--- config.mk ---
export PLATFORM = ihp-sg13g2
export DESIGN_NAME = ddr_a2m_cmdgen
export DESIGN_NICKNAME = d
export VERILOG_FILES = /design/src/rtl/ddr_a2m_pkg.sv /design/src/rtl/ddr_a2m_cmdsplit.sv /design/src/rtl/ddr_a2m_cmdgen.sv
export SDC_FILE = /design/constraint.sdc
export NUM_CORES = 1
export LEC_CHECK = 0
export ABC_CLOCK_PERIOD_IN_PS = 6900
export BUFFER_PORTS_ARGS = -buffer_cell sg13g2_buf_2
export CORE_UTILIZATION = 45
export DETAILED_ROUTE_END_ITERATION = 8
export PLACE_DENSITY_LB_ADDON = 0.05
export SKIP_LAST_GASP = 1
export SLEW_MARGIN = 5
export SYNTH_ARGS = -nofsm -noshare
export SYNTH_HDL_FRONTEND = slang
export SYNTH_HIERARCHICAL = 1
export SYNTH_SLANG_ARGS = --single-unit
--- constraint.sdc ---
create_clock -name CLK -period 6.9 [get_ports CLK]
set_input_delay 0.345 -clock CLK [delete_from_list [all_inputs] [get_ports CLK]]
set_output_delay 0.345 -clock CLK [all_outputs]
set_load 0.05 [all_outputs]
--- src/rtl/ddr_a2m_pkg.sv ---
// Shared AXI2MBA bridge definitions: AXI burst encodings, command-generator FSM states
// and small helpers used by several bridge stages.
package ddr_a2m_pkg;

    typedef enum logic [1:0] {
        BURST_FIXED = 2'b00,
        BURST_INCR  = 2'b01,
        BURST_WRAP  = 2'b10,
        BURST_RSVD  = 2'b11
    } burst_e;

    typedef enum logic {
        ST_IDLE  = 1'b0,
        ST_ISSUE = 1'b1
    } state_e;

    localparam int unsigned REM_W = 9;

    // AXI LEN is beats-1; a burst carries up to 256 beats, hence the extra bit.
    function automatic logic [REM_W-1:0] beats_of_len(input logic [7:0] len);
        return {1'b0, len} + 9'd1;
    endfunction

endpackage

--- src/rtl/ddr_a2m_cmdsplit.sv ---
// Combinational chunker: given the current address and remaining beats of a burst,
// returns the beat count of the next MBA command, the address following it and the wrap flag.
module ddr_a2m_cmdsplit
    import ddr_a2m_pkg::*;
#(
    parameter int P_AW   = 40,
    parameter int P_BLKW = 6
) (
    input  logic [P_AW-1:0]  addr,
    input  logic [REM_W-1:0] rem,
    input  logic [2:0]       size,
    input  logic [1:0]       burst,
    input  logic [7:0]       len,
    output logic [REM_W-1:0] n,
    output logic [P_AW-1:0]  next_addr,
    output logic             wrap
);

    localparam logic [P_AW-1:0] ZERO_A    = {P_AW{1'b0}};
    localparam logic [P_AW-1:0] ONE_A     = {{(P_AW-1){1'b0}}, 1'b1};
    localparam logic [P_AW-1:0] BLK_BYTES = ONE_A << P_BLKW;

    logic [P_AW-1:0]  size_mask_s;
    logic [P_AW-1:0]  aligned_s;
    logic [P_AW-1:0]  blk_room_s;
    logic [P_AW-1:0]  blk_lim_s;
    logic [P_AW-1:0]  cont_s;
    logic [P_AW-1:0]  cont_base_s;
    logic [P_AW-1:0]  cont_top_s;
    logic [P_AW-1:0]  cont_room_s;
    logic [P_AW-1:0]  rem_a_s;
    logic [P_AW-1:0]  lim_s;
    logic [P_AW-1:0]  step_s;
    logic [REM_W-1:0] chunk_s;

    assign size_mask_s = (ONE_A << size) - ONE_A;
    assign aligned_s   = addr & ~size_mask_s;
    assign blk_room_s  = (BLK_BYTES - (aligned_s & (BLK_BYTES - ONE_A))) >> size;
    // A beat wider than the block still has to make progress: one beat per command.
    assign blk_lim_s   = (blk_room_s == ZERO_A) ? ONE_A : blk_room_s;
    assign cont_s      = {{(P_AW-REM_W){1'b0}}, beats_of_len(len)} << size;
    assign cont_base_s = addr & ~(cont_s - ONE_A);
    assign cont_top_s  = cont_base_s + cont_s;
    assign cont_room_s = (cont_top_s - aligned_s) >> size;
    assign rem_a_s     = {{(P_AW-REM_W){1'b0}}, rem};

    // Chunk length and follow-on address per burst type.
    always_comb begin
        lim_s     = blk_lim_s;
        chunk_s   = 9'd1;
        step_s    = aligned_s;
        next_addr = addr;
        wrap      = 1'b0;
        case (burst_e'(burst))
            BURST_FIXED: begin
                chunk_s   = 9'd1;
                next_addr = addr;
            end
            BURST_WRAP: begin
                if (cont_s <= BLK_BYTES) begin
                    chunk_s   = beats_of_len(len);
                    next_addr = addr;
                    wrap      = 1'b1;
                end else begin
                    if (cont_room_s < blk_lim_s) begin
                        lim_s = cont_room_s;
                    end else begin
                        lim_s = blk_lim_s;
                    end
                    if (rem_a_s < lim_s) begin
                        chunk_s = rem;
                    end else begin
                        chunk_s = lim_s[REM_W-1:0];
                    end
                    step_s    = aligned_s + ({{(P_AW-REM_W){1'b0}}, chunk_s} << size);
                    next_addr = (step_s == cont_top_s) ? cont_base_s : step_s;
                end
            end
            default: begin
                if (rem_a_s < lim_s) begin
                    chunk_s = rem;
                end else begin
                    chunk_s = lim_s[REM_W-1:0];
                end
                step_s    = aligned_s + ({{(P_AW-REM_W){1'b0}}, chunk_s} << size);
                next_addr = step_s;
            end
        endcase
        n = chunk_s;
    end

endmodule

--- src/rtl/ddr_a2m_cmdgen.sv ---
// AXI2MBA command generator: pops one AXI request from the show-ahead request FIFO and
// issues it as a series of block-confined MBA commands over a valid/ready handshake.
module ddr_a2m_cmdgen
    import ddr_a2m_pkg::*;
#(
    parameter int P_IW   = 8,
    parameter int P_AW   = 40,
    parameter int P_BLKW = 6
) (
    input  logic            CLK,
    input  logic            ZRESET,
    input  logic            REQ_EMPTY,
    output logic            REQ_RE,
    input  logic [P_IW-1:0] REQ_ID,
    input  logic [P_AW-1:0] REQ_ADDR,
    input  logic [7:0]      REQ_LEN,
    input  logic [2:0]      REQ_SIZE,
    input  logic [1:0]      REQ_BURST,
    input  logic            REQ_LOCK,
    input  logic            REQ_DIR,
    output logic            CMDVALID,
    input  logic            CMDREADY,
    output logic [P_IW-1:0] CMDID,
    output logic [P_AW-1:0] CMDADDR,
    output logic [7:0]      CMDBEATS,
    output logic [2:0]      CMDSIZE,
    output logic            CMDDIR,
    output logic            CMDLOCK,
    output logic            CMDWRAP,
    output logic            CMDFIRST,
    output logic            CMDLAST,
    output logic            BUSY
);

    state_e st_q, st_d;
    logic             valid_q, valid_d;
    logic             busy_q, busy_d;
    logic [P_IW-1:0]  id_q, id_d;
    logic [P_AW-1:0]  addr_q, addr_d;
    logic [P_AW-1:0]  nxt_q, nxt_d;
    logic [7:0]       beats_q, beats_d;
    logic [2:0]       size_q, size_d;
    logic             dir_q, dir_d;
    logic             lock_q, lock_d;
    logic             wrap_q, wrap_d;
    logic             first_q, first_d;
    logic             last_q, last_d;
    logic [1:0]       burst_q, burst_d;
    logic [7:0]       len_q, len_d;
    logic [REM_W-1:0] rem_q, rem_d;

    logic             req_re_s;
    logic             load_s;
    logic [P_AW-1:0]  sp_addr_s;
    logic [REM_W-1:0] sp_rem_s;
    logic [2:0]       sp_size_s;
    logic [1:0]       sp_burst_s;
    logic [7:0]       sp_len_s;
    logic [REM_W-1:0] sp_n_s;
    logic [P_AW-1:0]  sp_next_s;
    logic             sp_wrap_s;

    assign req_re_s = ZRESET & (st_q == ST_IDLE) & ~REQ_EMPTY;

    // Splitter sees the FIFO head while idle and the saved continuation while issuing.
    always_comb begin
        if (st_q == ST_IDLE) begin
            sp_addr_s  = REQ_ADDR;
            sp_rem_s   = beats_of_len(REQ_LEN);
            sp_size_s  = REQ_SIZE;
            sp_burst_s = REQ_BURST;
            sp_len_s   = REQ_LEN;
        end else begin
            sp_addr_s  = nxt_q;
            sp_rem_s   = rem_q;
            sp_size_s  = size_q;
            sp_burst_s = burst_q;
            sp_len_s   = len_q;
        end
    end

    ddr_a2m_cmdsplit #(
        .P_AW   (P_AW),
        .P_BLKW (P_BLKW)
    ) u_split (
        .addr      (sp_addr_s),
        .rem       (sp_rem_s),
        .size      (sp_size_s),
        .burst     (sp_burst_s),
        .len       (sp_len_s),
        .n         (sp_n_s),
        .next_addr (sp_next_s),
        .wrap      (sp_wrap_s)
    );

    // Next-state and command-register update; rem_q counts beats left after the shown command.
    always_comb begin
        st_d    = st_q;
        valid_d = valid_q;
        busy_d  = busy_q;
        id_d    = id_q;
        addr_d  = addr_q;
        nxt_d   = nxt_q;
        beats_d = beats_q;
        size_d  = size_q;
        dir_d   = dir_q;
        lock_d  = lock_q;
        wrap_d  = wrap_q;
        first_d = first_q;
        last_d  = last_q;
        burst_d = burst_q;
        len_d   = len_q;
        rem_d   = rem_q;
        load_s  = 1'b0;
        case (st_q)
            ST_IDLE: begin
                if (req_re_s) begin
                    id_d    = REQ_ID;
                    size_d  = REQ_SIZE;
                    dir_d   = REQ_DIR;
                    lock_d  = REQ_LOCK;
                    burst_d = REQ_BURST;
                    len_d   = REQ_LEN;
                    first_d = 1'b1;
                    valid_d = 1'b1;
                    busy_d  = 1'b1;
                    load_s  = 1'b1;
                    st_d    = ST_ISSUE;
                end else begin
                    st_d = ST_IDLE;
                end
            end
            ST_ISSUE: begin
                if (CMDREADY) begin
                    if (rem_q == 9'd0) begin
                        st_d    = ST_IDLE;
                        valid_d = 1'b0;
                        busy_d  = 1'b0;
                        first_d = 1'b0;
                        last_d  = 1'b0;
                        wrap_d  = 1'b0;
                    end else begin
                        first_d = 1'b0;
                        load_s  = 1'b1;
                    end
                end else begin
                    st_d = ST_ISSUE;
                end
            end
            default: begin
                st_d    = ST_IDLE;
                valid_d = 1'b0;
                busy_d  = 1'b0;
            end
        endcase
        if (load_s) begin
            addr_d  = sp_addr_s;
            nxt_d   = sp_next_s;
            beats_d = sp_n_s[7:0] - 8'd1;
            rem_d   = sp_rem_s - sp_n_s;
            wrap_d  = sp_wrap_s;
            last_d  = (sp_rem_s == sp_n_s);
        end else begin
            rem_d = rem_d;
        end
    end

    // State and command registers; reset discards any burst in flight.
    always_ff @(posedge CLK or negedge ZRESET) begin
        if (!ZRESET) begin
            st_q    <= ST_IDLE;
            valid_q <= 1'b0;
            busy_q  <= 1'b0;
            id_q    <= {P_IW{1'b0}};
            addr_q  <= {P_AW{1'b0}};
            nxt_q   <= {P_AW{1'b0}};
            beats_q <= 8'd0;
            size_q  <= 3'd0;
            dir_q   <= 1'b0;
            lock_q  <= 1'b0;
            wrap_q  <= 1'b0;
            first_q <= 1'b0;
            last_q  <= 1'b0;
            burst_q <= 2'd0;
            len_q   <= 8'd0;
            rem_q   <= 9'd0;
        end else begin
            st_q    <= st_d;
            valid_q <= valid_d;
            busy_q  <= busy_d;
            id_q    <= id_d;
            addr_q  <= addr_d;
            nxt_q   <= nxt_d;
            beats_q <= beats_d;
            size_q  <= size_d;
            dir_q   <= dir_d;
            lock_q  <= lock_d;
            wrap_q  <= wrap_d;
            first_q <= first_d;
            last_q  <= last_d;
            burst_q <= burst_d;
            len_q   <= len_d;
            rem_q   <= rem_d;
        end
    end

    assign REQ_RE   = req_re_s;
    assign CMDVALID = valid_q;
    assign CMDID    = id_q;
    assign CMDADDR  = addr_q;
    assign CMDBEATS = beats_q;
    assign CMDSIZE  = size_q;
    assign CMDDIR   = dir_q;
    assign CMDLOCK  = lock_q;
    assign CMDWRAP  = wrap_q;
    assign CMDFIRST = first_q;
    assign CMDLAST  = last_q;
    assign BUSY     = busy_q;

endmodule

# --- Word-level counts from Yosys, hierarchy flattened ---
# Cells that the tools add are included.
word_totals:
  ramBits: 0
  reg_bits: 125
  rom_bits: 0
  word_cells: 97
  mem_count: 0
  input_bits: 67
  latchBits: 0
  out_inout_bits: 67
classes:
  n_lt_le_gt_ge: 4
  n_addsub: 11
  eq_ne: 6
  mux: 36
  n_reduce_logical: 11
  n_bitwise: 8
  mul: 0
  n_shift: 6
  div_mod_pow: 0
op_table:
  columns: ["op", "n"]
  rows:
  - ["40-bit two-way mux", 7]
  - ["40-bit adder", 3]
  - ["9-bit by 3-bit << shifter with 40-bit output", 3]
  - ["40-bit bitwise AND", 2]
  - ["9-bit by 40-bit < comparator with 1-bit output", 2]
  - ["40-bit NOT", 2]
  - ["40-bit case mux with 2 select lines", 1]
  - ["40-bit by 3-bit right shift with 40-bit output", 2]
  - ["40-bit by 1-bit subtractor with 40-bit output (second input constant)", 2]
  - ["9-bit two-way mux", 7]
  - ["40-bit equality test", 1]
  - ["40-bit by 7-bit <= comparator with 1-bit output (second input constant)", 1]
  - ["40-bit logical NOT", 1]
  - ["40-bit < comparator", 1]
  - ["1-bit by 3-bit << shifter with 40-bit output (first input constant)", 1]
  - ["40-bit subtractor", 1]
  - ["8-bit by 1-bit adder with 9-bit output (second input constant)", 2]
  - ["9-bit case mux with 2 select lines", 1]
  - ["1-bit two-way mux", 13]
  - ["9-bit equality test", 1]
  - ["9-bit logical NOT", 1]
  - ["9-bit subtractor", 1]
  - ["8-bit two-way mux", 1]
  - ["1-bit case mux with 2 select lines", 4]
  - ["14 further kinds", 21]

# --- Depth between registers and ports, before layout ---
# Gate-level depths: netlist of run 1.
logic_depth:
  word_depth: 23
  depth_mapped: 60
  ltp_nobuf: 34

# --- Hierarchy ---
# The synthesis of run 1 kept the hierarchy.
by_module_without_submodules:
  columns: ["mod", "seq_area_each_um2", "cells_each", "instances", "area_each_um2"]
  rows:
  - ["ddr_a2m_cmdsplit", 0.0, 1485, 1, 15495.3]
  - ["ddr_a2m_cmdgen", 6123.6, 500, 1, 11069.5]

# --- Worst setup path after synthesis of run 1 ---
# No wires, ideal clock.
synth_path:
  path_type: "reg2reg"
  from: "reg st_q"
  to: "reg nxt_q[9]"
  setup_time_ns: 0.122
  synth_period_minus_slack_ns: 6.676
  n_path_buf: 24
  stages_incl_launch_ff: 58
  path_slack_ns: 0.224
  required_time_ns: 6.778
  arrival_ns: 6.555
  path_cell_list: "dfrbpq_1 buf_8 buf_4 buf_8 buf_1 buf_1 buf_1 mux2_1 buf_8 and4_1 buf_2 and2_1 buf_4 or4_1 buf_2 a221oi_1 buf_4 nor2_2 [... 22 more ...] a21o_1 buf_4 o21ai_1 o21ai_1 a21oi_2 o21ai_1 a22oi_1 buf_4 o21ai_1 a21oi_2 mux2_1 and3_1 o21ai_1 buf_8 nand2_2 o21ai_1 mux2_1 mux2_1"
synth_between:
  elab_chain_len: 23
  elab_cells_between_ends: 48
  cone_classes: "add/sub: 8; order compare: 4; eq/ne: 2; shift: 6; mux: 19; bitwise: 7; reduce/logical: 2"
synth_lines:
  columns: ["element", "line", "rtl"]
  rows:
  - ["from (decl)", "ddr_a2m_cmdgen.sv:35", "state_e st_q, st_d;"]
  - ["from (signal assigned)", "ddr_a2m_cmdgen.sv:188", "st_q <= st_d;"]
  - ["8-bit two-way mux (*)", "ddr_a2m_cmdgen.sv:67", "if (st_q == ST_IDLE) begin"]
  - ["net sp_len_s[2]", "ddr_a2m_cmdgen.sv:58", "logic [7:0] sp_len_s;"]
  - ["8-bit by 1-bit adder with 9-bit output (*)", "ddr_a2m_pkg.sv:21", "return {1'b0, len} + 9'd1;"]
  - ["9-bit by 3-bit << shifter with 40-bit output (*)", "ddr_a2m_cmdsplit.sv:41", "assign cont_s = {{(P_AW-REM_W){1'b0}}, beats_of_len(len)} << size;"]
  - ["40-bit by 1-bit subtractor with 40-bit output", "ddr_a2m_cmdsplit.sv:42", "assign cont_base_s = addr & ~(cont_s - ONE_A);"]
  - ["40-bit NOT", "ddr_a2m_cmdsplit.sv:42", null]
  - ["40-bit bitwise AND", "ddr_a2m_cmdsplit.sv:42", null]
  - ["40-bit adder", "ddr_a2m_cmdsplit.sv:43", "assign cont_top_s = cont_base_s + cont_s;"]
  - ["[... 9 more ...]", null, null]
  - ["9-bit two-way mux", "ddr_a2m_cmdsplit.sv:54", "case (burst_e'(burst))"]
  - ["9-bit by 3-bit << shifter with 40-bit output", "ddr_a2m_cmdsplit.sv:75", "step_s = aligned_s + ({{(P_AW-REM_W){1'b0}}, chunk_s} << size);"]
  - ["40-bit adder", "ddr_a2m_cmdsplit.sv:75", null]
  - ["40-bit equality test", "ddr_a2m_cmdsplit.sv:76", "next_addr = (step_s == cont_top_s) ? cont_base_s : step_s;"]
  - ["40-bit two-way mux", "ddr_a2m_cmdsplit.sv:76", null]
  - ["40-bit two-way mux (*)", "ddr_a2m_cmdsplit.sv:60", "if (cont_s <= BLK_BYTES) begin"]
  - ["40-bit case mux with 2 select lines (*)", "ddr_a2m_cmdsplit.sv:54", null]
  - ["net sp_next_s[9]", "ddr_a2m_cmdgen.sv:60", "logic [P_AW-1:0] sp_next_s;"]
  - ["to (signal assigned)", "ddr_a2m_cmdgen.sv:176", "nxt_q <= {P_AW{1'b0}};"]
  - ["to (signal assigned)", "ddr_a2m_cmdgen.sv:193", "nxt_q <= nxt_d;"]
  - ["to (decl)", "ddr_a2m_cmdgen.sv:40", "logic [P_AW-1:0] nxt_q, nxt_d;"]
# Mark *: on every way through the listed nets, which the timed path passes. The rest lies on a longest branch. The select of a mux whose other input is x is not followed.
# A chain may end at the register's enable or synchronous reset.

# --- Final worst setup path of run 1 ---
# Same ends and word-level chain as after synthesis.

==> metrics.yaml, run 1 <==
clocking:
  cts.sinks: 125
  cts_tree: "done"
  cts-root-buf: "buf_8"
  clock_latency_ns: 0.37
  clk_pin_slew_ns: 0.03
  clk_path_buf_depth: 3
  cts-htree-levels: 5
  numCtsBuffers: 49
drt:
  drc: 0
  drt-wirelength-per-cell_um: 31.60
  via_per_inst: 6.838
  initialDrtViolationCount: 1123
  first_pass_iters: 5
  via_count: 15280
  totalWireLength_mm: 70.63
  ant_nets: 0
finish:
  final_util: 0.4991
  area_growth_pct: 8.448
  nets: 2301
  nFillCells: 3600
  drive_gt1_frac: 0.1315
  n_antenna_cell: 0
sta:
  slew_headroom: 0.7085
  tns_ns: 0
  skew_ns: 0.01061
  fmax_mhz: 154.5
  fin_crit_sh: 0.9381
  drv_fanout: 1
  rsz0062_at_grt: "yes"
  min_period_ns: 6.473
  worst_slack_ns: 0.4271
  finalSetupViolCount: 0
  report.final.slew_viol_count: 0
  hold_viol: 0
  tightest_slew_ns: 0.7310
critical_path:
  path_max_fanout: 7
  crit_required_ns: 7.15
  worstSetupPathType: "flop to flop"
  crit_path_end_kind: "flop"
  cp.arrival_ns: 6.73
  critical-path-slowest-cell: "nor4_2"
  max_stage_delay_ns: 0.24
  critPathLaunchType: "flop"
  crit_top_cell: "o21ai_1"
die:
  start_util: 0.4602
  die_area_sq_um: 77270
  rows: 63
  tap_cells: 0
  core_sq_um: 57730
  die_w_um: 278.0
  io_pins: 134
  die_h_um: 278.0
synth:
  yosysWarnings: 4
  ys.flop_type: "dfrbpq_1"
  synth_cells: 1985
  syn-cell-area_sq_um: 26570
  seq_area_frac_synth: 0.2305
  syn_avg_cell_area_sq_um: 13.38
  yosysUniqueCellTypes: 45
  ys_ff_latch: 125
placed_design:
  io_buffers: 133
  place_ws_ns: -0.09541
  globalplace.congestion: 0.5816
  hpwl_mm: 58.84
outcome:
  status: "complete, but fails checks"
  failed_checks: "fanout limit"
grt:
  grt_max_degree: 17
  grt_pass1_wl_mm: 104.8
  grt_pass1_vias: 14930
  antenna_found_initial: 0
  grt_overflow_total: 0
  grtUsageTotal: 0.1171
run:
  drv_cap: 0
worst_hold_path:
  hp-class: "input pin to flop"
-- layer usage --
metal   routed length [um]  global-route usage  part of all wire
Metal2               34750              0.2810              0.49
Metal3               31630              0.1926              0.45
Metal4                4124            0.003235             0.058
Metal5                 123                   0            0.0017
-- path summary, 6_finish.rpt --
check                              end  cells past startpoint  startpoint  slack [ns]
min in group asynchronous  CMDBEATS[6]                      1      ZRESET        0.18
setup / recovery              nxt_q[9]                     43        st_q        0.43
setup reg to reg              nxt_q[9]                     43        st_q        0.43
max in group asynchronous  CMDADDR[30]                      7      ZRESET        5.28
hold reg to reg                CMDLAST                      2     CMDLAST        0.29
hold / removal                 CMDLOCK                      2    REQ_LOCK        0.17
-- per-stage QoR --
step                      hold slack (ns)  area (sq um)  std cells
after global placement             0.2866         26730       2135
after global routing               0.1555         28810       2235
after CTS                          0.1579         28310       2193
after detailed placement           0.2860         26730       2135
final                              0.1705         28810       2235
after floorplan                    0.2729         26570       1986
-- cells by family (layout without fill, tap and decap cells) --
| family | after synthesis | after routing | synth area share |
|---|---|---|---|
| muxes | 197 | 197 | 0.1377 |
| DFF | 125 | 125 | 0.2305 |
| buffers and inverters | 323 | 572 | 0.1287 |
| and+or+nand+nor | 738 | 738 | 0.2478 |
| xor gates and xnor gates | 122 | 122 | 0.06666 |
| AOI/OAI and AO/OA | 479 | 479 | 0.1883 |
| other | 1 | 2 | 0.0002732 |
-- synthesized netlist by cell type (all sizes together), types with 35 or more instances --
cell type	n	area, sq um
nand2	178	1314
mux2	193	3505
and2	50	455.4
dfrbpq	125	6124
o21ai	174	1579
buf	237	2950
a221oi	55	798.3
nor3	48	464.5
nand3	71	644.1
xnor2	103	1495
a21oi	143	1346
a22oi	44	477.3
nor2	176	1306
a21o	63	802.0
inv	86	469.9
nor2b	35	321.1
-- layout by cell type (no fill, tap or decap), types with 3 or more instances in the layout --
cell type,instances
nor2_1,166
a22oi_1,44
buf_4,6
dfrbpq_1,124
nand3b_1,10
or4_1,10
nor2b_1,34
nor2_2,10
nor3_1,43
buf_2,170
mux2_2,6
nand4_1,28
buf_16,16
xor2_1,19
buf_1,254
a21oi_2,9
mux2_1,187
nand2b_2,4
and3_1,18
xnor2_1,103
and4_1,8
or3_1,10
a21oi_1,134
nand2b_1,27
or2_1,29
and2_1,49
nor3_2,5
nand2_2,7
mux4_1,4
a21o_1,60
nor4_2,12
o21ai_1,174
nand3_1,71
inv_1,88
a21o_2,3
nor4_1,19
a221oi_1,55
buf_8,37
nand2_1,171
-- sequential cells by signal, summed over array words and instances (netlist names), 2 cells and up --
signal / cells
nxt_q: 40
rem_q: 9
burst_q: 2
CMDADDR: 40
CMDBEATS: 8
CMDID: 8
CMDSIZE: 3
len_q: 8
-- what timing repair did --
action,4_1_cts,5_1_grt
hold buffers,0,0
endpoints found under the setup margin,13,26
endpoints found under the hold margin,0,0
setup buffers,6,42
resized for setup,0,42
pin swaps,3,28
-- area by class of cell --
type                            instances  area (sq um)  area share
Tie cell                                2         14.52   0.0005038
Sequential cell                       125          6125      0.2126
Multi-Input combinational cell       1536         17110      0.5940
Clock buffer                           49          1504     0.05221
Timing Repair Buffer                  434          3567      0.1238
Clock inverter                          3         16.33   0.0005668
Inverter                               86         469.9     0.01631
-- worst max-delay path: cells and delay by family (launching register included) --
family / cells / cell delay (ns)
muxes: 4 / 0.66
DFF: 1 / 0.23
xor gates and xnor gates: 2 / 0.30
buffers and inverters: 11 / 1.44
AOI/OAI and AO/OA: 20 / 2.93
and+or+nand+nor: 6 / 0.81
Power of run 1 is left out: the tool's default activity adds up to more than one toggle a clock period on the data nets, which glitch-free logic cannot reach.
==> inputs of run 2 (changes only) <==
- CORE_UTILIZATION: 45 -> 55
- CTS_BUF_LIST: not set -> sg13g2_buf_4
==> run 2 against run 1 <==
  * The run still ends with fanout limit unresolved
  * Worst setup slack worse by 0.10 ns
  * Clock skew grew 0.0042 ns
  * First-iteration DRC count down 0.36%
  * Flip-flop and latch count is the same
  * Global-route usage is 1.7 points higher
  * Hold slack got worse by 0.015 ns
  * Non-clock buffer count down 16
  * Routed wire length decreased by 3.4%
==> metrics.yaml, run 2 (same netlist as run 1, synthesis figures left out) <==
outcome:
  status: "complete, but fails checks"
  failed_checks: "fanout limit"
grt:
  grt_overflow_total: 0  # unchanged
  grt_pass1_vias: 14660  # -1.8%
  grtUsageTotal: 0.1337  # +0.01665
  grt_max_degree: 17  # unchanged
  grt_pass1_wl_mm: 102.6  # -2.2%
  antenna_found_initial: 0  # unchanged
critical_path:
  cp.arrival_ns: 6.84  # +0.11 ns
  max_stage_delay_ns: 0.25  # about the same
  path_max_fanout: 8  # +1
  worstSetupPathType: "flop to flop"
  crit_required_ns: 7.16  # about the same
  crit_path_end_kind: "flop"
  critPathLaunchType: "flop"
  crit_top_cell: "buf_1"
  critical-path-slowest-cell: "mux2_2"
clocking:
  cts.sinks: 125  # unchanged
  numCtsBuffers: 49  # unchanged
  clk_path_buf_depth: 3  # unchanged
  hold_buffers: 0  # unchanged
  cts-htree-levels: 5  # unchanged
  cts_tree: "done"
  clock_latency_ns: 0.38  # about the same
  cts-root-buf: "buf_4"
  clk_pin_slew_ns: 0.04  # about the same
sta:
  tightest_slew_ns: 0.6089  # -0.1221 ns
  min_period_ns: 6.578  # +0.1049 ns
  worst_slack_ns: 0.3223  # -0.1049 ns
  fmax_mhz: 152.0  # -1.6%
  skew_ns: 0.01478  # +0.004165 ns
  slew_headroom: 0.7572  # +0.04871
  hold_viol: 0  # unchanged
  fin_crit_sh: 0.9533  # +0.01520
  report.final.slew_viol_count: 0  # unchanged
  drv_fanout: 1  # unchanged
  finalSetupViolCount: 0  # unchanged
placed_design:
  globalplace.congestion: 0.5482  # -5.7%
  placed_area_sq_um: 26460  # -1.0%
  place_ws_ns: -0.02968  # +0.06573 ns
  io_buffers: 133  # unchanged
  dp.cells: 2103  # -1.5%
  hpwl_mm: 55.92  # -5.0%
finish:
  area_growth_pct: 4.945
  nFillCells: 2754  # -24%
  final_util: 0.5899  # +0.09078
  drive_gt1_frac: 0.1302  # -0.001305
  layout.cells.most_common: "buf_1"
  n_antenna_cell: 0  # unchanged
  layout_common_cells: "244 x buf_1, 188 x mux2_1, 174 x o21ai_1"
  final_cells: 2219  # -0.72%
  final_area_sq_um: 27880  # -3.2%
  nets: 2285  # -0.70%
die:
  die_w_um: 254.8  # -8.3%
  die_area_sq_um: 64910  # -16%
  die_h_um: 254.8  # -8.3%
  core_sq_um: 47260  # -18%
  io_pins: 134  # unchanged
  tap_cells: 0  # unchanged
  start_util: 0.5621  # +0.1019
  rows: 57  # -9.5%
drt:
  via_per_inst: 7.007  # +2.5%
  metal2_length_mm: 33.36  # -4.0%
  ant_nets: 0  # unchanged
  dr_wl_metal4_mm: 4.376  # +6.1%
  totalWireLength_mm: 68.20  # -3.4%
  drc: 0  # unchanged
  drt-wirelength-per-cell_um: 30.73  # -2.7%
  via_count: 15550  # +1.7%
  initialDrtViolationCount: 1119  # -0.36%
  metal3_wirelength_mm: 30.21  # -4.5%
  first_pass_iters: 5  # unchanged
worst_hold_path:
  hp-class: "input pin to flop"
run:
  drv_cap: 0  # unchanged
run 2: cell types whose count changed in the layout (fill, tap and decap cells not counted), sizes merged:
cell,previous run,this run
buf,483,467
run 2: worst paths after layout:
check / start / to / slack (ns) / depth (start not counted)
setup / recovery: st_q / nxt_q[9] / 0.32 / 48
hold / removal: REQ_LEN[4] / len_q[4] / 0.16 / 3
setup reg to reg: st_q / nxt_q[9] / 0.32 / 48
hold reg to reg: CMDLAST / CMDLAST / 0.29 / 2
max in group asynchronous: ZRESET / nxt_q[9] / 5.31 / 7
min in group asynchronous: ZRESET / CMDID[5] / 0.17 / 1
run 2: metal layers:
layer / vias up / part of all wire / global-route usage
Metal4: 28 / 0.064 / 0.002000
Metal1: 7431 / - / -
Metal2: 7385 / 0.49 / 0.3299
Metal3: 705 / 0.44 / 0.2142
Metal5: - / 0.0037 / 0.0005322
run 2: worst max-delay path, delay by kind of cell, from the launching register on:
kind	cells	cell delay (ns)
compound gates	12	1.55
xor+xnor	1	0.13
buf+inv	15	1.90
flops	1	0.22
mux	5	0.89
simple gates	15	1.73
run 2: final cells by class:
class                      instances  area (sq um)  area share
multi-input combinational       1536         17110      0.6136
sequential                       125          6125      0.2197
timing repair buffer             418          3436      0.1233
clock buffer                      49         711.2     0.02551
inverter                          86         469.9     0.01686
clock inverter                     3         16.33   0.0005857
tie                                2         14.52   0.0005206
run 2: what timing repair did:
item | in CTS | in global routing
cloned | 0 | 0
endpoints found under the hold margin | 0 | 0
endpoints found under the setup margin | 6 | 26
setup buffers | 4 | 60
pin swaps | 2 | 43
resized for setup | 0 | 49
run 2: through the flow:
step / hold slack, ns / setup TNS (ns)
finish: 0.1557 / 0
global route: 0.1234 / -0.3106
CTS: 0.1414 / 0
detailed placement: 0.2808 / -0.09164
global placement: 0.2791 / 0
floorplan: 0.2729 / 0
Power of run 2 is left out for the same reason.
==> inputs of run 3 (changes only) <==
- GPL_TIMING_DRIVEN: not set -> 0
==> run 3 against run 2 <==
  * The run ends with fanout limit, setup timing unresolved
  * Clock skew shrank 0.0014 ns
  * Final area rose by 17%
  * Die area did not move
  * Maximum frequency decreased by 12%
  * Flip-flop and latch count did not move
  * Routed wire length grew 16%
  * Critical endpoint is now nxt_q[4]
==> metrics.yaml, run 3 (same netlist as run 1, synthesis figures left out) <==
grt:
  grtUsageTotal: 0.1543  # +0.02057
  grt_pass1_wl_mm: 117.4  # +14%
  grt_pass1_vias: 16490  # +12%
  grt_overflow_total: 0  # unchanged
  antenna_found_initial: 0  # unchanged
  grt_max_degree: 17  # unchanged
clocking:
  clk_path_buf_depth: 3  # unchanged
  cts-root-buf: "buf_4"
  hold_buffers: 0  # unchanged
  clock_latency_ns: 0.39  # about the same
  clk_pin_slew_ns: 0.04  # about the same
  cts_tree: "done"
  cts-htree-levels: 5  # unchanged
  cts.sinks: 125  # unchanged
  numCtsBuffers: 49  # unchanged
sta:
  skew_ns: 0.01342  # -0.001360 ns
  worst_slack_ns: -0.5434  # -0.8657 ns
  fmax_mhz: 134.3  # -12%
  hold_viol: 0  # unchanged
  finalSetupViolCount: 15  # +15
  report.final.slew_viol_count: 0  # unchanged
  holdWs_ns: 0.1475  # -0.008133 ns
  min_period_ns: 7.443  # +0.8657 ns
  rsz0062_at_grt: "yes"
  slew_headroom: 0.8019  # +0.04468
  tightest_slew_ns: 0.4968  # -0.1120 ns
  drv_fanout: 1  # unchanged
  fin_crit_sh: 1.079  # +0.1255
finish:
  n_antenna_cell: 0  # unchanged
  nFillCells: 2427  # -12%
  nets: 2623  # +15%
  layout.cells.most_common: "buf_1"
  final_util: 0.6899  # +0.09997
  layout_common_cells: "411 x buf_1, 218 x buf_2, 189 x mux2_1"
  drive_gt1_frac: 0.1912  # +0.06100
  final_area_sq_um: 32600  # +17%
  final_cells: 2557  # +15%
  area_growth_pct: 22.73
drt:
  first_pass_iters: 5  # unchanged
  drc: 0  # unchanged
  drt-wirelength-per-cell_um: 30.81  # +0.26%
  totalWireLength_mm: 78.79  # +16%
  via_count: 17530  # +13%
  initialDrtViolationCount: 1490  # +33%
  metal2_length_mm: 37.28  # +12%
  via_per_inst: 6.854  # -2.2%
  ant_nets: 0  # unchanged
  metal3_wirelength_mm: 33.21  # +9.9%
  dr_wl_metal4_mm: 7.788  # +78%
worst_hold_path:
  hp-class: "input pin to flop"
critical_path:
  max_stage_delay_ns: 0.22  # -0.03 ns
  path_max_fanout: 8  # unchanged
  crit_path_end_kind: "flop"
  crit_required_ns: 7.17  # about the same
  crit_top_cell: "buf_1"
  worstSetupPathType: "flop to flop"
  critPathLaunchType: "flop"
  cp.arrival_ns: 7.71  # +0.87 ns
  critical-path-slowest-cell: "or4_1"
  r2r_slack_ns: -0.54  # -0.87 ns
placed_design:
  hpwl_mm: 60.29  # +7.8%
  dp.cells: 2246  # +6.8%
  globalplace.congestion: 0.5512  # +0.55%
  io_buffers: 130  # -2.3%
  placed_area_sq_um: 28700  # +8.4%
die:
  die_area_sq_um: 64910  # unchanged
  io_pins: 134  # unchanged
  rows: 57  # unchanged
  die_w_um: 254.8  # unchanged
  tap_cells: 0  # unchanged
  core_sq_um: 47260  # unchanged
  start_util: 0.5621  # unchanged
  die_h_um: 254.8  # unchanged
run:
  drv_cap: 0  # unchanged
outcome:
  failed_checks: "fanout limit, setup timing"
  status: "complete, but fails checks"
## run 3: timing repair
action | 4_1_cts | 5_1_grt
pin swaps | 100 | 81
endpoints found under the setup margin | 58 | 36
resized for setup | 176 | 38
setup buffers | 227 | 83
## run 3: final cells by class
type                            count  area (sq um)  area share
Inverter                           86         473.6     0.01452
Clock buffer                       49         711.2     0.02181
Multi-Input combinational cell   1536         17270      0.5296
Sequential cell                   125          6125      0.1879
Tie cell                            2         14.52   0.0004452
Clock inverter                      3         16.33   0.0005008
Buffer                            216          2927     0.08976
Timing Repair Buffer              540          5069      0.1555
## run 3: routing by layer
metal / part of all wire / global-route usage
Metal4: 0.099 / 0.01460
Metal2: 0.47 / 0.3848
Metal3: 0.42 / 0.2329
Metal5: 0.0064 / 0.001969
## run 3: critical path: cells and delay by family, from the launching register on
| kind | cells | cell delay (ns) |
|---|---|---|
| buffers and inverters | 47 | 3.72 |
| multiplexers | 2 | 0.29 |
| AO/OA/AOI/OAI | 18 | 2.14 |
| flip-flops | 1 | 0.20 |
| AND/OR/NAND/NOR | 5 | 0.79 |
| XOR/XNOR | 1 | 0.09 |
## run 3: per-stage QoR
stage | setup slack, ns | TNS (ns)
6_report | -0.5434 | -5.447
5_1_grt | -0.9006 | -12.90
4_1_cts | -0.3872 | -4.613
3_5_place_dp | -3.513 | -133.91
3_3_place_gp | -1.218 | -18.74
2_1_floorplan | 0.2235 | 0
## run 3: path summary, 6_finish.rpt
check                           from        end  cells past startpoint
max                             st_q   nxt_q[4]                     73
min reg2reg                  CMDLAST    CMDLAST                      2
max reg2reg                     st_q   nxt_q[4]                     73
min                        REQ_ID[3]   CMDID[3]                      2
max in group asynchronous     ZRESET  nxt_q[33]                      5
min in group asynchronous     ZRESET   len_q[3]                      2
Power of run 3 is left out for the same reason.
